<file path="src/rtl/pathfinder_ci_bridge.sv">
// Pathfinder custom-instruction bridge: decodes Nios II CI opcodes, arbitrates
// the edge cache between the engine, CI edge ops and an Avalon slave, and
// tracks engine launch/done status with a level interrupt.
module pathfinder_ci_bridge #(
  parameter int unsigned INDEX_WIDTH = 10,
  parameter int unsigned VALUE_WIDTH = 32
) (
  input  logic                     clock,
  input  logic                     reset,
  // Nios II custom instruction
  input  logic                     clock_enable,
  input  logic                     start,
  input  logic [7:0]               select_n,
  input  logic [31:0]              dataa,
  input  logic [31:0]              datab,
  output logic [31:0]              result,
  output logic                     ready,
  // Avalon slave into the edge cache
  input  logic [2*INDEX_WIDTH-1:0] slave_address,
  input  logic                     slave_read,
  input  logic                     slave_write,
  input  logic [31:0]              slave_writedata,
  output logic [31:0]              slave_readdata,
  output logic                     slave_waitrequest,
  output logic                     irq,
  // Edge cache
  output logic                     ec_read,
  output logic                     ec_write,
  output logic [INDEX_WIDTH-1:0]   ec_from,
  output logic [INDEX_WIDTH-1:0]   ec_to,
  output logic [VALUE_WIDTH-1:0]   ec_wdata,
  input  logic [VALUE_WIDTH-1:0]   ec_rdata,
  input  logic                     ec_ready,
  // Path engine
  output logic                     eng_start,
  output logic [INDEX_WIDTH-1:0]   eng_source,
  output logic [INDEX_WIDTH-1:0]   eng_dest,
  output logic [INDEX_WIDTH:0]     eng_nodes,
  input  logic                     eng_done,
  input  logic [VALUE_WIDTH-1:0]   eng_distance,
  input  logic                     eng_ec_read,
  input  logic [INDEX_WIDTH-1:0]   eng_ec_from,
  input  logic [INDEX_WIDTH-1:0]   eng_ec_to
);

  localparam logic [7:0]  OpWriteEdge = 8'd0;
  localparam logic [7:0]  OpReadEdge  = 8'd1;
  localparam logic [7:0]  OpLaunch    = 8'd2;
  localparam logic [7:0]  OpStatus    = 8'd3;
  localparam logic [7:0]  OpDistance  = 8'd4;
  localparam logic [7:0]  OpClearIrq  = 8'd5;
  localparam logic [31:0] ResIdle     = 32'hDEAD_BEEF;

  typedef enum logic [0:0] {StIdle, StExec} state_t;

  state_t state_q, state_d;

  // CI operands captured at start so the host may change them mid-op
  logic [7:0]             op_q;
  logic [INDEX_WIDTH-1:0] from_q, to_q;
  logic [VALUE_WIDTH-1:0] wdata_q;
  logic [INDEX_WIDTH:0]   nodes_q;

  logic                   busy_q, done_valid_q, irq_pending_q;
  logic [VALUE_WIDTH-1:0] distance_q;
  logic [INDEX_WIDTH-1:0] eng_source_q, eng_dest_q;
  logic [INDEX_WIDTH:0]   eng_nodes_q;
  logic                   eng_start_q;

  logic is_edge_op, ci_owns, slave_req, slave_owns;
  logic complete, launch, clear_irq, engine_finish;

  logic unused_dataa;
  assign unused_dataa = ^{dataa[31:16+INDEX_WIDTH], dataa[15:INDEX_WIDTH]};

  // Ownership arbitration and CI completion qualification
  always_comb begin
    is_edge_op    = (op_q == OpWriteEdge) || (op_q == OpReadEdge);
    ci_owns       = (state_q == StExec) && is_edge_op && !busy_q;
    slave_req     = slave_read || slave_write;
    slave_owns    = !busy_q && !ci_owns && slave_req;
    // Edge ops stall until they own the cache and it answers; others finish at once
    complete      = (state_q == StExec) && clock_enable && (!is_edge_op || (ci_owns && ec_ready));
    launch        = complete && (op_q == OpLaunch) && !busy_q;
    clear_irq     = complete && (op_q == OpClearIrq);
    engine_finish = eng_done && busy_q;
  end

  // CI FSM state register
  always_ff @(posedge clock) begin
    if (reset) begin
      state_q <= StIdle;
    end else begin
      state_q <= state_d;
    end
  end

  // CI FSM next-state logic
  always_comb begin
    state_d = state_q;
    unique case (state_q)
      StIdle: if (start) state_d = StExec;
      StExec: if (complete) state_d = StIdle;
      default: state_d = StIdle;
    endcase
  end

  // CI FSM outputs: ready pulse and result mux
  always_comb begin
    ready  = complete;
    result = ResIdle;
    if (complete) begin
      case (op_q)
        OpWriteEdge: result = 32'h0000_BEEF;
        OpReadEdge:  result = 32'(ec_rdata);
        OpLaunch:    result = busy_q ? 32'hFFFF_FFFF : 32'h0;
        OpStatus:    result = {29'b0, irq_pending_q, done_valid_q, busy_q};
        OpDistance:  result = 32'(distance_q);
        OpClearIrq:  result = 32'h0;
        default:     result = ResIdle;
      endcase
    end
  end

  // Operand capture, status flags, distance and engine launch latches
  always_ff @(posedge clock) begin
    if (reset) begin
      op_q          <= 8'h0;
      from_q        <= '0;
      to_q          <= '0;
      wdata_q       <= '0;
      nodes_q       <= '0;
      busy_q        <= 1'b0;
      done_valid_q  <= 1'b0;
      irq_pending_q <= 1'b0;
      distance_q    <= '0;
      eng_source_q  <= '0;
      eng_dest_q    <= '0;
      eng_nodes_q   <= '0;
      eng_start_q   <= 1'b0;
    end else begin
      eng_start_q <= 1'b0;
      if ((state_q == StIdle) && start) begin
        op_q    <= select_n;
        from_q  <= dataa[INDEX_WIDTH-1:0];
        to_q    <= dataa[16+INDEX_WIDTH-1:16];
        wdata_q <= datab[VALUE_WIDTH-1:0];
        nodes_q <= datab[INDEX_WIDTH:0];
      end
      if (launch) begin
        eng_source_q  <= from_q;
        eng_dest_q    <= to_q;
        eng_nodes_q   <= nodes_q;
        eng_start_q   <= 1'b1;
        busy_q        <= 1'b1;
        done_valid_q  <= 1'b0;
        irq_pending_q <= 1'b0;
      end
      if (clear_irq) irq_pending_q <= 1'b0;
      // Engine completion overrides a same-cycle irq clear
      if (engine_finish) begin
        distance_q    <= eng_distance;
        busy_q        <= 1'b0;
        done_valid_q  <= 1'b1;
        irq_pending_q <= 1'b1;
      end
    end
  end

  // Edge cache mux: engine, then CI edge op, then Avalon slave
  always_comb begin
    ec_read  = 1'b0;
    ec_write = 1'b0;
    ec_from  = '0;
    ec_to    = '0;
    ec_wdata = '0;
    if (busy_q) begin
      ec_read = eng_ec_read;
      ec_from = eng_ec_from;
      ec_to   = eng_ec_to;
    end else if (ci_owns) begin
      ec_read  = (op_q == OpReadEdge);
      ec_write = (op_q == OpWriteEdge);
      ec_from  = from_q;
      ec_to    = to_q;
      ec_wdata = wdata_q;
    end else if (slave_owns) begin
      ec_write = slave_write;
      ec_read  = slave_read && !slave_write;
      ec_from  = slave_address[INDEX_WIDTH-1:0];
      ec_to    = slave_address[2*INDEX_WIDTH-1:INDEX_WIDTH];
      ec_wdata = slave_writedata[VALUE_WIDTH-1:0];
    end
  end

  // Avalon handshake and read data
  always_comb begin
    slave_waitrequest = slave_req && !(slave_owns && ec_ready);
    slave_readdata    = slave_owns ? 32'(ec_rdata) : ResIdle;
  end

  assign irq        = irq_pending_q;
  assign eng_start  = eng_start_q;
  assign eng_source = eng_source_q;
  assign eng_dest   = eng_dest_q;
  assign eng_nodes  = eng_nodes_q;

endmodule

</file>
<file path="config.mk">
export PLATFORM = ihp-sg13g2
export DESIGN_NAME = pathfinder_ci_bridge
export DESIGN_NICKNAME = d
export VERILOG_FILES = /design/src/rtl/pathfinder_ci_bridge.sv
export SDC_FILE = /design/constraint.sdc
export NUM_CORES = 1
export LEC_CHECK = 0
export BUFFER_PORTS_ARGS = -buffer_cell sg13g2_buf_2
export CAP_MARGIN = 10
export CORE_UTILIZATION = 45
export CTS_CLUSTER_SIZE = 7
export DETAILED_ROUTE_END_ITERATION = 16
export PLACE_DENSITY = 0.77
export SLEW_MARGIN = 10
export SYNTH_ARGS = -nofsm -noshare
export SYNTH_HDL_FRONTEND = slang
export SYNTH_SLANG_ARGS = --single-unit
</file>
<file path="constraint.sdc">
create_clock -name clock -period 1.4 [get_ports clock]
set_input_delay 0.07 -clock clock [delete_from_list [all_inputs] [get_ports clock]]
set_output_delay 0.07 -clock clock [all_outputs]
set_load 0.01 [all_outputs]
</file>
==> out/results.ini, run 1 <==
[critical_path]
end_kind=output pin
critPathLaunchType=register
path_cells=or4_1, buf_1, or3_1, nor3_2, buf_2, o21ai_1, buf_2
worstSetupPathType=register to output pin
timing.rr.end=eng_source[9]
cpMostUsedCell=buf_2
worstPathMaxFanout=4
critical_path_arrival_ns=1.59
rrSetupSlack_ns=-0.01
r2r_cells=9
reg2reg_from=op_q[7]
required_ns=1.33
slowest_stage=or4_1
max_stage_delay_ns=0.24

[power_and_ir_drop]
switching_power_mw=2.21
clkPwrFrac_pct=40.7
seqPwrFrac_pct=44.3
power_leakage_nw=611
power.internal_mw=9.42
power_frac_comb_pct=15.0
p_per_area_nw_per_um2=523
ir_worst_vdd_v=0.00946
netSwitchingFraction_pct=19.0

[synthesis]
synth.avg_cell_area_um2=14.5
synth_compound_area_share_pct=20.7
synth_comb_area_leader=simple AND/OR/NAND/NOR gates
yosys_warnings=1
synth_cell_types=27
yosysSeqAreaShare_pct=47.6
netlist_instances=909
ys_seq_elements=128
synth_xor_area_share_pct=0
synthSimpleGateAreaFrac_pct=20.7
synthFlopType=dfrbpq_1
synth_area_um2=13200
synth.area.mux_share_pct=0.551

[cells_and_area]
drive_gt1_share_pct=33.8
syn_to_final_growth_pct=68.8
fin_cells=1622
final_cell_area_um2=22200
nets=1841
diodes=0

[sta]
setup_violations=121
slew_headroom_pct=89.5
fin_skew_ns=0.00996
drv_fanout=1
setup_slack_ns=-0.265
rsz0062_at_grt=true
finalHoldViolCount=0
period_share_pct=119
slew_violations=0
min_period_ns=1.66
worst_slew_pin_slew_ns=0.263
fmax_ghz=0.601

[clock_network]
clk_path_buf_depth=3
cts-buffers-inserted=49
htreeDepth=5
clk_pin_slew_worst_paths_ns=0.02
cts_num_sinks=128
cts_root_buf=buf_8
insertion_delay_ns=0.37
tritoncts=done

[place]
post-dp-hpwl_mm=30.8
dp_cells=1437
numPortBuffers=357
gp_congestion=0.596
post_dp_cell_area_um2=17400

[min_path]
holdCritStartpoint=dataa[19]
hold_depth=4
worstHoldEndpoint=to_q[3]
min_path_type=primary input to register

[floorplanning]
die_x_um=206
fp.dieH_um=206
die_area_um2=42500
initial_core_util_pct=46.5
rows=44
pin_count=370
nWellTaps=0
core-area_um2=28300

[detailed_routing]
drt_wl_total_mm=45.3
avgRoutedWirePerCell_um=27.9
drc=0
antenna_left=0
drtPass1Iterations=5
drtIter0Drc=740
via_count=9107
vias_per_cell=5.61

[global_routing]
grt_usage_pct=13.4
grt_pass1_wl_mm=65.1
grt_max_degree=17
first_global_vias=8986
overflow=0
antenna_found_initial=0

[status]
violations=fanout limit, setup timing
status=finished with violations

[flow_run]
max_cap_viol_count=0

==> cell type report <==
class / count / area, µm²
multi-input combinational: 636 / 5730
timing repair buffer: 623 / 7480
clock buffer: 49 / 1500
inverter: 58 / 318
tie: 128 / 929
sequential: 128 / 6280
fill: 1113 / 6100
==> sequential cells by signal, summed over array words and instances (netlist names) <==
| signal | flops |
|---|---|
| from_q | 10 |
| eng_dest | 10 |
| state_q | 1 |
| distance_q | 32 |
| to_q | 10 |
| op_q | 8 |
| eng_source | 10 |
| irq | 1 |
| busy_q | 1 |
| wdata_q | 32 |
| eng_nodes | 11 |
| eng_start | 1 |
| done_valid_q | 1 |
==> layer usage <==
layer / share of wire (%) / routed length [µm] / vias up / track usage [%]
Metal5: 0.086 / 39 / - / 0
Metal4: 8.8 / 3960 / 4 / 1.16
Metal3: 40 / 18000 / 540 / 19.2
Metal2: 51 / 23200 / 4110 / 35.2
Metal1: - / - / 4453 / -
==> logic make-up (layout without fill, tap and decap cells) <==
group           count (synthesis)  in the layout
other cells                     1            128
compound gates                290            290
mux                             4              4
flops                         128            128
buf+inv                       144            730
simple gates                  342            342
==> repair_timing <==
action | in CTS | in global routing
hold buffers | 97 | 0
pin swaps | 50 | 39
endpoints found under the setup margin | 120 | 148
setup buffers | 35 | 8
gates resized for setup | 130 | 68
hold endpoints to repair | 95 | 0
==> cell usage in the layout, fill, tap and decap left out, types with 8 or more instances in the layout <==
cell type        n
a21oi_1        131
tiehi          128
o21ai_1        105
a22oi_1         52
inv_1           57
nor2_1           8
buf_8           69
nand3_1         33
dfrbpq_1       122
buf_1           86
nand2_1        192
and2_1          11
nand2_2         42
buf_16          36
dlygate4sd3_1   97
nand2b_1        31
buf_2          378
==> stage by stage <==
step | hold slack, ns | TNS [ns] | utilization [%] | setup slack [ns] | total power [mW]
final | 0.258 | -20.11 | 78.5 | -0.265 | 11.6
after global routing | 0.240 | -34.13 | 78.5 | -0.387 | 12.0
after CTS | 0.231 | -13.55 | 76.6 | -0.192 | 11.5
after detailed placement | 0.242 | -0.000281 | 61.3 | -0.000281 | 6.30
after global placement | 0.239 | 0 | 61.3 | 0.0215 | 6.28
after floorplan | 0.176 | 0 | - | 0.293 | 5.80
==> power groups by stage <==
stage / clock [mW] / combinational [mW] / sequential, mW
after CTS: 4.76 / 1.58 / 5.15
after detailed placement: 0 / 1.13 / 5.18
after global routing: 4.96 / 1.86 / 5.16
after floorplan: 0 / 0.649 / 5.15
after global placement: 0 / 1.11 / 5.17
final: 4.73 / 1.75 / 5.15
==> Yosys cell counts, types with 2 or more instances <==
cell | instances | area share [%]
a22oi_1 | 52 | 4.3
nand2b_1 | 31 | 2.1
nor2_1 | 8 | 0.44
buf_1 | 44 | 2.4
buf_2 | 15 | 1.0
and2_1 | 12 | 0.83
nand3_1 | 33 | 2.3
nor2b_1 | 4 | 0.28
or4_1 | 3 | 0.33
nor3_1 | 2 | 0.14
nor4_1 | 3 | 0.25
nand2_1 | 234 | 13
a21oi_1 | 133 | 9.2
buf_4 | 6 | 0.66
nor3_2 | 3 | 0.37
and3_1 | 2 | 0.19
inv_1 | 58 | 2.4
or2_1 | 4 | 0.28
buf_8 | 20 | 3.6
o21ai_1 | 105 | 7.2
dfrbpq_1 | 128 | 48
mux2_1 | 4 | 0.55
==> how the worst max path moves through the flow <==
stage	startpoint	end	slack, ns	cells past startpoint
after floorplan	op_q[3]	slave_readdata[14]	0.29	8
after global placement	op_q[4]	ec_to[3]	0.02	7
after detailed placement	op_q[1]	result[4]	-0.0003	8
after CTS	op_q[1]	result[4]	-0.19	8
after global routing	op_q[5]	ec_wdata[18]	-0.39	9
final	op_q[7]	result[1]	-0.26	7
==> worst max-delay path, delay by kind of cell (launching register included) <==
| kind | cells | cell delay [ns] |
|---|---|---|
| buf+inv | 3 | 0.36 |
| simple gates | 3 | 0.63 |
| flops | 1 | 0.19 |
| compound gates | 1 | 0.07 |
Note: power is estimated with default switching activity, not from simulation.
==> inputs of run 2 (changes only) <==
- CORE_UTILIZATION: 45 -> 49
- PLACE_DENSITY: 0.77 -> 0.83
- SKIP_CTS_REPAIR_TIMING: unset -> 1
==> out/results.ini, run 2 (synthesis results as in run 1) <==
[critical_path]
path_cells=or4_1, nor4_2, buf_8, buf_8, buf_16, nand2_2, o21ai_1, buf_2
critical_path_arrival_ns=1.60
slowest_stage=or4_1
critPathLaunchType=register
max_stage_delay_ns=0.27
rrSetupSlack_ns=-0.09
cpMostUsedCell=buf_8
worstSetupPathType=register to output pin
required_ns=1.33
worstPathMaxFanout=8
end_kind=output pin

[clock_network]
cts_num_sinks=128
cts_root_buf=buf_8
clk_pin_slew_worst_paths_ns=0.02
insertion_delay_ns=0.37
clk_path_buf_depth=3
cts-buffers-inserted=49
tritoncts=done
htreeDepth=5

[floorplanning]
initial_core_util_pct=49.5
die_area_um2=39600
pin_count=370
core-area_um2=26600
rows=43
die_x_um=199
fp.dieH_um=199
nWellTaps=0

[power_and_ir_drop]
seqPwrFrac_pct=44.8
power_mw=11.5
power_frac_comb_pct=13.9
clkPwrFrac_pct=41.3
switching_power_mw=2.17
power.internal_mw=9.31
p_per_area_nw_per_um2=531
netSwitchingFraction_pct=18.9
ir_worst_vdd_v=0.0174
power_leakage_nw=524

[global_routing]
grt_max_degree=17
antenna_found_initial=0
grt_usage_pct=12.3
first_global_vias=7970
grt_pass1_wl_mm=55.9
overflow=0

[sta]
fin_skew_ns=0.00836
slew_headroom_pct=84.6
hold-worst-slack_ns=0.207
rsz0062_at_grt=true
finalHoldViolCount=0
slew_violations=0
setup_slack_ns=-0.266
worst_slew_pin_slew_ns=0.385
min_period_ns=1.67
setup_violations=136
period_share_pct=119
fmax_ghz=0.600
drv_fanout=1

[place]
gp_congestion=0.610
numPortBuffers=357
post-dp-hpwl_mm=30.7
pre_cts_slack_ns=-0.00685

[status]
violations=fanout limit, setup timing
status=finished with violations

[cells_and_area]
syn_to_final_growth_pct=64.0
nets=1830
drive_gt1_share_pct=33.5
final_cell_mix=buf_2, nand2_1, tiehi, a21oi_1, dfrbpq_1
diodes=0
final_common_cell=buf_2

[detailed_routing]
vias_per_cell=5.67
antenna_left=0
drc=0
drt_wl_total_mm=44.2
drtIter0Drc=637
avgRoutedWirePerCell_um=27.4
via_count=9132
drtPass1Iterations=4

[min_path]
min_path_type=primary input to register

[flow_run]
max_cap_viol_count=0

-- run 2: changes by cell type in the layout (fill, tap and decap cells not counted), sizes merged --
cell / delta
dlygate4sd3: -1
buf: -10
-- run 2: worst max-delay path, delay by kind of cell, from the launching register on --
family / cells / cell delay, ns
buffers and inverters: 4 / 0.44
AOI/OAI and AO/OA: 1 / 0.06
DFF: 1 / 0.18
and+or+nand+nor: 3 / 0.55
-- run 2: path summary, 6_finish.rpt --
| path | end | depth (start not counted) | startpoint |
|---|---|---|---|
| setup / recovery | ec_wdata[2] | 8 | op_q[4] |
| hold / removal | eng_source[0] | 7 | clock_enable |
| setup reg to reg | eng_dest[1] | 11 | op_q[4] |
| hold reg to reg | distance_q[17] | 2 | distance_q[17] |
-- run 2: through the flow --
stage / std cells / TNS, ns / cell area [µm²] / util, %
2_1_floorplan: 1036 / 0 / 14100 / -
3_3_place_gp: 1434 / 0 / 17300 / 65.1
3_5_place_dp: 1436 / -0.0114 / 17300 / 65.2
4_1_cts: 1485 / -31.06 / 18800 / 70.8
5_1_grt: 1611 / -36.81 / 21600 / 81.2
6_report: 1611 / -24.27 / 21600 / 81.2
-- run 2: metal layers --
metal   global-route usage, %  up-vias  wire length [µm]
Metal5                      0        -                 0
Metal4                  0.291        0              2870
Metal1                      -     4430                 -
Metal2                   31.3     4248             23700
Metal3                   18.8      454             17600
-- run 2: power by group through the flow --
stage          clock network [mW]  logic [mW]  registers (mW)
6_report                     4.74        1.59            5.15
5_1_grt                      4.94        1.70            5.15
4_1_cts                      4.76        1.11            5.14
3_5_place_dp                    0        1.11            5.18
3_3_place_gp                    0        1.08            5.17
2_1_floorplan                   0       0.649            5.15
-- run 2: area by class of cell --
type	instances	area, µm²
Sequential cell	128	6280
Clock buffer	49	1500
Fill cell	1026	5000
Inverter	58	318
Tie cell	128	929
Multi-Input combinational cell	636	5710
Timing Repair Buffer	612	6860
==> inputs of run 3 (changes only) <==
- PLACE_DENSITY: 0.83 -> 0.87
- SKIP_CTS_REPAIR_TIMING: 1 -> unset
- clock period: 1.4 -> 1.6 ns (I/O delays scaled with it)
==> out/results.ini, run 3 (synthesis results as in run 1) <==
[place]
pre_cts_slack_ns=0.113
dp_cells=1423
post-dp-hpwl_mm=30.9
gp_congestion=0.606
numPortBuffers=357

[detailed_routing]
avgRoutedWirePerCell_um=27.9
antenna_left=0
wl_metal3_mm=17.8
via_count=9285
drt_wl_total_mm=44.7
drc=0
drt-metal2-wl_mm=22.6
drtPass1Iterations=4
vias_per_cell=5.81
wl_metal4_mm=4.23
drtIter0Drc=756

[sta]
period_share_pct=105
worst_slew_pin_slew_ns=0.265
hold-worst-slack_ns=0.0599
slew_violations=0
fin_skew_ns=0.00502
setup_tns_ns=-1.34
slew_headroom_pct=89.4
drv_fanout=1
fmax_ghz=0.594
finalHoldViolCount=0
rsz0062_at_grt=true
setup_violations=41
min_period_ns=1.68
setup_slack_ns=-0.0844

[cells_and_area]
diodes=0
nets=1818
final_common_cell=buf_2
syn_to_final_growth_pct=61.9
fin_cells=1599
final_cell_mix=buf_2, nand2_1, a21oi_1, tiehi, dfrbpq_1
drive_gt1_share_pct=32.0

[global_routing]
overflow=0
grt_usage_pct=13.6
antenna_found_initial=0
first_global_vias=8706
grt_max_degree=17
grt_pass1_wl_mm=61.6

[clock_network]
insertion_delay_ns=0.37
cts_root_buf=buf_8
htreeDepth=5
tritoncts=done
cts-buffers-inserted=49
clk_path_buf_depth=3
cts_num_sinks=128
clk_pin_slew_worst_paths_ns=0.02

[floorplanning]
fp.dieH_um=199
pin_count=370
rows=43
die_x_um=199
initial_core_util_pct=49.5
die_area_um2=39600
core-area_um2=26600
nWellTaps=0

[min_path]
min_path_type=primary input to register

[power_and_ir_drop]
ir_worst_vdd_v=0.00874
power_leakage_nw=543
p_per_area_nw_per_um2=469

[critical_path]
endpoint=result[17]
worstPathMaxFanout=8
rrSetupSlack_ns=0.09
critical_path_arrival_ns=1.60
timing.rr.end=eng_nodes[0]
end_kind=output pin
required_ns=1.52
cp-startpoint=op_q[5]
worstSetupPathType=register to output pin
reg2reg_from=op_q[5]
r2r_cells=8
critPathLaunchType=register

[status]
status=finished with violations
violations=fanout limit, setup timing

[flow_run]
max_cap_viol_count=0

==> run 3: cell count changes in the layout (fill, tap and decap cells not counted), sizes merged <==
cell,before,now
buf,565,554
dlygate4sd3,96,95
==> run 3: worst max-delay path: stages, from the launching register on <==
cell,delay (ns)
dfrbpq_2,0.18
or4_1,0.26
buf_1,0.09
buf_1,0.09
nor4_1,0.22
nand2b_2,0.17
buf_8,0.09
a21oi_1,0.04
buf_2,0.10
==> run 3: worst min-delay path by stage <==
stage,to,start,slack [ns],cells past startpoint
after floorplan,distance_q[0],eng_distance[0],0.19,2
after global placement,wdata_q[26],datab[26],0.25,3
after detailed placement,wdata_q[27],datab[27],0.25,3
after CTS,eng_start,clock_enable,0.009,4
after global routing,eng_start,clock_enable,0.04,4
final,eng_start,clock_enable,0.06,4
==> run 3: layout make-up <==
class,count,area [µm²]
Clock buffer,49,1500
Inverter,58,318
Fill cell,987,5280
Tie cell,128,929
Sequential cell,128,6280
Timing Repair Buffer,600,6630
Multi-Input combinational cell,636,5670
==> run 3: timing repair <==
action                     in CTS  in global routing
pin swaps                       8                 27
hold buffers                   95                  0
hold endpoints to repair       96                  0
setup buffers                  16                 17
resized for setup              52                 75
setup endpoints to repair     105                104
==> run 3: metal layers <==
layer / track usage (%) / up-vias / share of wire (%)
Metal2: 35.9 / 4310 / 51
Metal5: 0 / - / 0.011
Metal1: - / 4392 / -
Metal4: 1.04 / 4 / 9.5
Metal3: 19.5 / 579 / 40
==> run 3: power breakdown <==
part | internal (mW) | switching [mW]
clock network | 2.96 | 1.18
registers | 4.45 | 0.0520
logic | 0.696 | 0.659
==> run 3: through the flow <==
stage	utilization, %	cell area (µm²)	total power, mW
3_5_place_dp	64.6	17200	5.48
6_report	80.2	21300	10.0
2_1_floorplan	-	14100	5.08
3_3_place_gp	64.6	17200	5.45
4_1_cts	77.5	20600	9.82
5_1_grt	80.2	21300	10.3
